==> src/rtl/alu_harness_pkg.sv <==
// Shared constants for the switch-driven ALU harness front end.
package alu_harness_pkg;

    // Entry-sequence state encoding; 2'd3 is unused and recovers to WAIT_X.
    localparam logic [1:0] ST_WAIT_X  = 2'd0;
    localparam logic [1:0] ST_WAIT_Y  = 2'd1;
    localparam logic [1:0] ST_DONE    = 2'd2;
    localparam logic [1:0] ST_ILLEGAL = 2'd3;

    // 10 ms of stable button level at a 50 MHz system clock.
    localparam int DEFAULT_DEBOUNCE_CYCLES = 500000;

endpackage

==> src/rtl/button_debouncer.sv <==
// Synchronises an asynchronous active-low button, debounces it and emits a
// single-cycle pulse on each debounced press (1 -> 0 transition).
module button_debouncer
    import alu_harness_pkg::*;
#(
    parameter int DEBOUNCE_CYCLES = DEFAULT_DEBOUNCE_CYCLES,
    parameter int CNT_W           = $clog2(DEBOUNCE_CYCLES + 1)
) (
    input  logic clock,
    input  logic reset,
    input  logic key_n,
    output logic press
);

    logic             sync1_q, sync1_d;
    logic             sync2_q, sync2_d;
    logic             level_q, level_d;
    logic             press_q, press_d;
    logic [CNT_W-1:0] cnt_q, cnt_d;

    // Next-state: two-stage synchroniser, stability counter, falling-edge pulse.
    always_comb begin
        sync1_d = key_n;
        sync2_d = sync1_q;
        level_d = level_q;
        cnt_d   = {CNT_W{1'b0}};
        if (sync2_q != level_q) begin
            if (cnt_q == CNT_W'(DEBOUNCE_CYCLES - 1)) begin
                // Level has differed for DEBOUNCE_CYCLES cycles: accept it.
                level_d = sync2_q;
                cnt_d   = {CNT_W{1'b0}};
            end else begin
                cnt_d = cnt_q + CNT_W'(1);
            end
        end else begin
            cnt_d = {CNT_W{1'b0}};
        end
        // Only the released-to-pressed transition produces a pulse.
        press_d = level_q & ~level_d;
    end

    // State flops; reset assumes the button is released.
    always_ff @(posedge clock or posedge reset) begin
        if (reset) begin
            sync1_q <= 1'b1;
            sync2_q <= 1'b1;
            level_q <= 1'b1;
            cnt_q   <= {CNT_W{1'b0}};
            press_q <= 1'b0;
        end else begin
            sync1_q <= sync1_d;
            sync2_q <= sync2_d;
            level_q <= level_d;
            cnt_q   <= cnt_d;
            press_q <= press_d;
        end
    end

    assign press = press_q;

endmodule

==> src/rtl/operand_entry_sequencer.sv <==
// Operand entry front end: debounced button presses step X -> Y -> DONE,
// capturing the switch nibble into held operand registers.
module operand_entry_sequencer
    import alu_harness_pkg::*;
#(
    parameter int WIDTH           = 4,
    parameter int DEBOUNCE_CYCLES = DEFAULT_DEBOUNCE_CYCLES,
    parameter int CNT_W           = $clog2(DEBOUNCE_CYCLES + 1)
) (
    input  logic             clock,
    input  logic             reset,
    input  logic             key_n,
    input  logic             clear,
    input  logic [WIDTH-1:0] data_in,
    output logic             load_x,
    output logic             load_y,
    output logic [WIDTH-1:0] x_out,
    output logic [WIDTH-1:0] y_out,
    output logic             operands_valid,
    output logic [1:0]       state
);

    logic             press;
    logic [1:0]       state_q, state_d;
    logic [WIDTH-1:0] x_q, x_d;
    logic [WIDTH-1:0] y_q, y_d;
    logic             load_x_q, load_x_d;
    logic             load_y_q, load_y_d;
    logic             valid_q, valid_d;

    button_debouncer #(
        .DEBOUNCE_CYCLES (DEBOUNCE_CYCLES),
        .CNT_W           (CNT_W)
    ) u_debouncer (
        .clock (clock),
        .reset (reset),
        .key_n (key_n),
        .press (press)
    );

    // Entry sequencing: clear wins over a coincident press, which is dropped.
    always_comb begin
        state_d  = state_q;
        x_d      = x_q;
        y_d      = y_q;
        load_x_d = 1'b0;
        load_y_d = 1'b0;
        valid_d  = valid_q;
        if (clear) begin
            state_d = ST_WAIT_X;
            valid_d = 1'b0;
        end else begin
            case (state_q)
                ST_WAIT_X: begin
                    if (press) begin
                        x_d      = data_in;
                        load_x_d = 1'b1;
                        state_d  = ST_WAIT_Y;
                    end else begin
                        state_d = ST_WAIT_X;
                    end
                end
                ST_WAIT_Y: begin
                    if (press) begin
                        y_d      = data_in;
                        load_y_d = 1'b1;
                        valid_d  = 1'b1;
                        state_d  = ST_DONE;
                    end else begin
                        state_d = ST_WAIT_Y;
                    end
                end
                ST_DONE: begin
                    // A press here starts a new pair; old Y stays until reloaded.
                    if (press) begin
                        x_d      = data_in;
                        load_x_d = 1'b1;
                        valid_d  = 1'b0;
                        state_d  = ST_WAIT_Y;
                    end else begin
                        state_d = ST_DONE;
                    end
                end
                default: begin
                    // Unused encoding: return to a known start within one clock.
                    state_d = ST_WAIT_X;
                    valid_d = 1'b0;
                end
            endcase
        end
    end

    // Registered sequencer state and outputs.
    always_ff @(posedge clock or posedge reset) begin
        if (reset) begin
            state_q  <= ST_WAIT_X;
            x_q      <= {WIDTH{1'b0}};
            y_q      <= {WIDTH{1'b0}};
            load_x_q <= 1'b0;
            load_y_q <= 1'b0;
            valid_q  <= 1'b0;
        end else begin
            state_q  <= state_d;
            x_q      <= x_d;
            y_q      <= y_d;
            load_x_q <= load_x_d;
            load_y_q <= load_y_d;
            valid_q  <= valid_d;
        end
    end

    assign state          = state_q;
    assign x_out          = x_q;
    assign y_out          = y_q;
    assign load_x         = load_x_q;
    assign load_y         = load_y_q;
    assign operands_valid = valid_q;

endmodule
==> config.mk <==
export PLATFORM = asap7
export DESIGN_NAME = operand_entry_sequencer
export DESIGN_NICKNAME = d
export VERILOG_FILES = /design/src/rtl/alu_harness_pkg.sv /design/src/rtl/button_debouncer.sv /design/src/rtl/operand_entry_sequencer.sv
export SDC_FILE = /design/constraint.sdc
export NUM_CORES = 1
export LEC_CHECK = 0
export ABC_AREA = 0
export CORE_UTILIZATION = 62
export CORNER = BC
export DETAILED_ROUTE_END_ITERATION = 7
export DONT_BUFFER_PORTS = 1
export PLACE_DENSITY = 0.87
export SLEW_MARGIN = 20
export SYNTH_ARGS = -nofsm -noshare
export SYNTH_HDL_FRONTEND = slang
export SYNTH_SLANG_ARGS = --single-unit
==> constraint.sdc <==
# times in ps, capacitances in fF
create_clock -name clock -period 270 [get_ports clock]
set_input_delay 0 -clock clock [delete_from_list [all_inputs] [get_ports clock]]
set_output_delay 0 -clock clock [all_outputs]
set_load 5 [all_outputs]
==> flow_metrics.env <==
export IMPL_grt_setup_unrepaired="no"
export IMPL_tns_ps=0
export IMPL_gp_congestion=0.563
export IMPL_nets=251
export IMPL_io_pins=21
export IMPL_ys_ff_latch=36
export IMPL_wl_m2_um=154
export IMPL_async_flop_share_pct=100
export IMPL_netlist_area_um2=25.5
export IMPL_clockRootBuffer="BUFx2"
export IMPL_cts_setup_buffers=0
export IMPL_worstReg2RegStart="u_debouncer.cnt_q[0]$_DFF_PP0_"
export IMPL_initial_core_util_pct=64.5
export IMPL_fmax_mhz=4710
export IMPL_m3WireLength_um=265
export IMPL_wl_per_cell_um=1.70
export IMPL_cp_start_kind="flop"
export IMPL_ys_warn_count=1
export IMPL_final_util_pct=79.6
export IMPL_path_clk_slew_ps=24
export IMPL_hold_viol_final=0
export IMPL_drtPass1Iterations=3
export IMPL_finalCriticalPeriod_ps=212
export IMPL_area_growth_pct=23.5
export IMPL_drive_gt1_share_pct=32.5
export IMPL_die_area_um2=70.8
export IMPL_yosysTopAreaCell="DFFASRHQNx1"
export IMPL_antenna_cells=0
export IMPL_crit_required_ps=304
export IMPL_finalPower_mw=0.290
export IMPL_clockBufferDepth=2
export IMPL_cts_sinks=36
export IMPL_tritoncts="built"
export IMPL_slew_headroom_pct=79.6
export IMPL_worstMarginPinSlew_ps=65.2
export IMPL_port_buffers=0
export IMPL_syn_area_per_cell_um2=0.153
export IMPL_first_global_vias=1746
export IMPL_die_h_um=8.42
export IMPL_yosys_top_cells_area="DFFASRHQNx1 53%, OA21x2 4.8%, INVx1 4.5%"
export IMPL_crit_start="u_debouncer.cnt_q[0]$_DFF_PP0_"
export IMPL_h_tree_depth=2
export IMPL_hpwl_um=306
export IMPL_critical_path_endpoint="u_debouncer.cnt_q[15]$_DFF_PP0_"
export IMPL_row_count=23
export IMPL_max_vdd_ir_drop_mv=3.59
export IMPL_wl_m4_um=58
export IMPL_route_detailed_drc=0
export IMPL_max_cap_violations=0
export IMPL_synth_top_cell_area_share_pct=53.5
export IMPL_fillers=159
export IMPL_drt_iter0_drc=37
export IMPL_synth_cells=167
export IMPL_wl_um=492
export IMPL_timing_rr_end="u_debouncer.cnt_q[15]$_DFF_PP0_"
export IMPL_cp_end_kind="flop"
export IMPL_overflow=0
export IMPL_grt_max_degree=21
export IMPL_final_setup_viol_count=0
export IMPL_maxSlewViolCount=0
export IMPL_reg2reg_depth=4
export IMPL_clock_latency_ps=38
export IMPL_finalCritPeriodShare_pct=78.7
export IMPL_cts_buffers_inserted=5
export IMPL_synth_ff_type="DFFASRHQNx1"
export IMPL_vias=1829
export IMPL_power_leakage_nw=13.7
export IMPL_crit_type="flop to flop"
export IMPL_hp_class="primary input to flop"
export IMPL_power_density_nw_per_um2=9200
export IMPL_r2r_slack_ps=58
export IMPL_ys_seq_area_share_pct=53.5
export IMPL_core_area_um2=39.6
export IMPL_clock_skew_ps=3.16
export IMPL_track_usage_pct=9.30
export IMPL_ys_types=28
export IMPL_ant_nets=0
export IMPL_vias_per_cell=6.33
export IMPL_outcome="finished, final reports clean"
export IMPL_grt_pass1_wl_um=811
export IMPL_path_max_fanout=8
export IMPL_crit_arrival_ps=246
export IMPL_die_w_um=8.42
[worst min-delay path by stage]
stage / slack, ps / from / to / cells after the start
2_1_floorplan: -10 / key_n / u_debouncer.sync1_q$_DFF_PP1_ / 0
3_3_place_gp: -10 / key_n / u_debouncer.sync1_q$_DFF_PP1_ / 0
3_5_place_dp: -10 / key_n / u_debouncer.sync1_q$_DFF_PP1_ / 0
4_1_cts: 6 / key_n / u_debouncer.sync1_q$_DFF_PP1_ / 5
5_1_grt: 7 / clear / state[1]$_DFF_PP0_ / 5
6_report: 7 / clear / state[1]$_DFF_PP0_ / 5
[layout by cell type, fill, tap and decap left out, types with 2 or more instances in the layout]
cell type | Yosys | routed
AND2x2 | 4 | 4
AND3x1 | 11 | 11
AND4x1 | 2 | 2
AND5x1 | 3 | 3
AO21x1 | 2 | 2
AOI21x1 | 2 | 2
BUFx2 | 2 | 42
BUFx8 | 0 | 2
DFFASRHQNx1 | 36 | 36
INVx1 | 26 | 26
NAND2x1 | 11 | 11
NOR2x1 | 4 | 4
OA211x2 | 3 | 3
OA21x2 | 12 | 12
OAI21x1 | 5 | 5
OR2x2 | 9 | 9
OR3x1 | 12 | 12
OR4x1 | 8 | 8
OR5x1 | 3 | 3
TIEHIx1 | 1 | 36
XOR2x2 | 3 | 3
[worst max-delay path, cell delays in order (launching register included)]
cell	delay [ps]
DFFASRHQNx1	59
OR4x1	50
OR5x1	40
OA21x2	27
OA211x2	31
[synth_stat cells (all sizes together), types with 2 or more instances]
library cell,count
OAI21,5
OR2,9
AOI21,2
AND4,2
OA21,12
OR4,8
OR5,3
NOR2,4
AND3,11
DFFASRHQN,36
INV,26
AND2,4
OR3,13
OA211,3
AO21,2
XOR2,3
BUF,4
NAND2,11
AND5,3
[report_power, final]
part / switching (mW) / internal [mW]
Clock: 0.0630 / 0.0582
Sequential: 0.00367 / 0.127
Combinational: 0.0230 / 0.0149
Total: 0.0897 / 0.200
[what timing repair did]
action,in CTS,in global routing
gates resized for setup,0,0
setup endpoints to repair,0,0
endpoints found under the hold margin,34,0
hold buffers,37,0
[final cells by class]
| cell class | instances | area (µm²) | area share [%] |
|---|---|---|---|
| Sequential cell | 36 | 13.6 | 43.3 |
| Multi-Input combinational cell | 100 | 10.3 | 32.7 |
| Timing Repair Buffer | 38 | 2.78 | 8.84 |
| Tie cell | 36 | 1.57 | 5.00 |
| Tap cell | 46 | 1.34 | 4.26 |
| Inverter | 26 | 1.14 | 3.61 |
| Clock buffer | 7 | 0.714 | 2.27 |
[metrics by stage]
stage	area (µm²)	std cells	hold WS (ps)	setup slack [ps]
after floorplan	27.0	202	-9.97	78.8
after CTS	31.5	289	6.29	60.0
after detailed placement	28.1	245	-9.92	63.2
after global routing	31.5	289	7.48	54.5
after global placement	28.1	245	-9.92	67.7
final	31.5	289	7.37	57.6
[state kept, by name, summed over array words and instances, names as in the netlist]
name	cells
load_x	1
load_y	1
operands_valid	1
state	2
u_debouncer.cnt_q	19
u_debouncer.level_q	1
u_debouncer.press	1
u_debouncer.sync1_q	1
u_debouncer.sync2_q	1
x_out	4
y_out	4
[kinds of logic (layout without fill, tap and decap cells)]
family	count (synthesis)	count (layout)	synth area share, %
AOI/OAI and AO/OA	26	26	11.8
xor gates and xnor gates	4	4	2.57
buffers and inverters	30	71	5.94
DFF	36	36	53.5
other	1	36	0.171
and+or+nand+nor	70	70	26.0
[metal layers]
| layer | global-route usage (%) | share of wire (%) | vias to the layer above |
|---|---|---|---|
| M7 | 0 | 0 | - |
| M6 | 0 | 0 | 0 |
| M5 | 2.27 | 2.4 | 0 |
| M4 | 3.24 | 12 | 13 |
| M3 | 20.7 | 54 | 146 |
| M2 | 19.0 | 31 | 993 |
| M1 | - | - | 677 |
(Power assumes the default switching activity.)
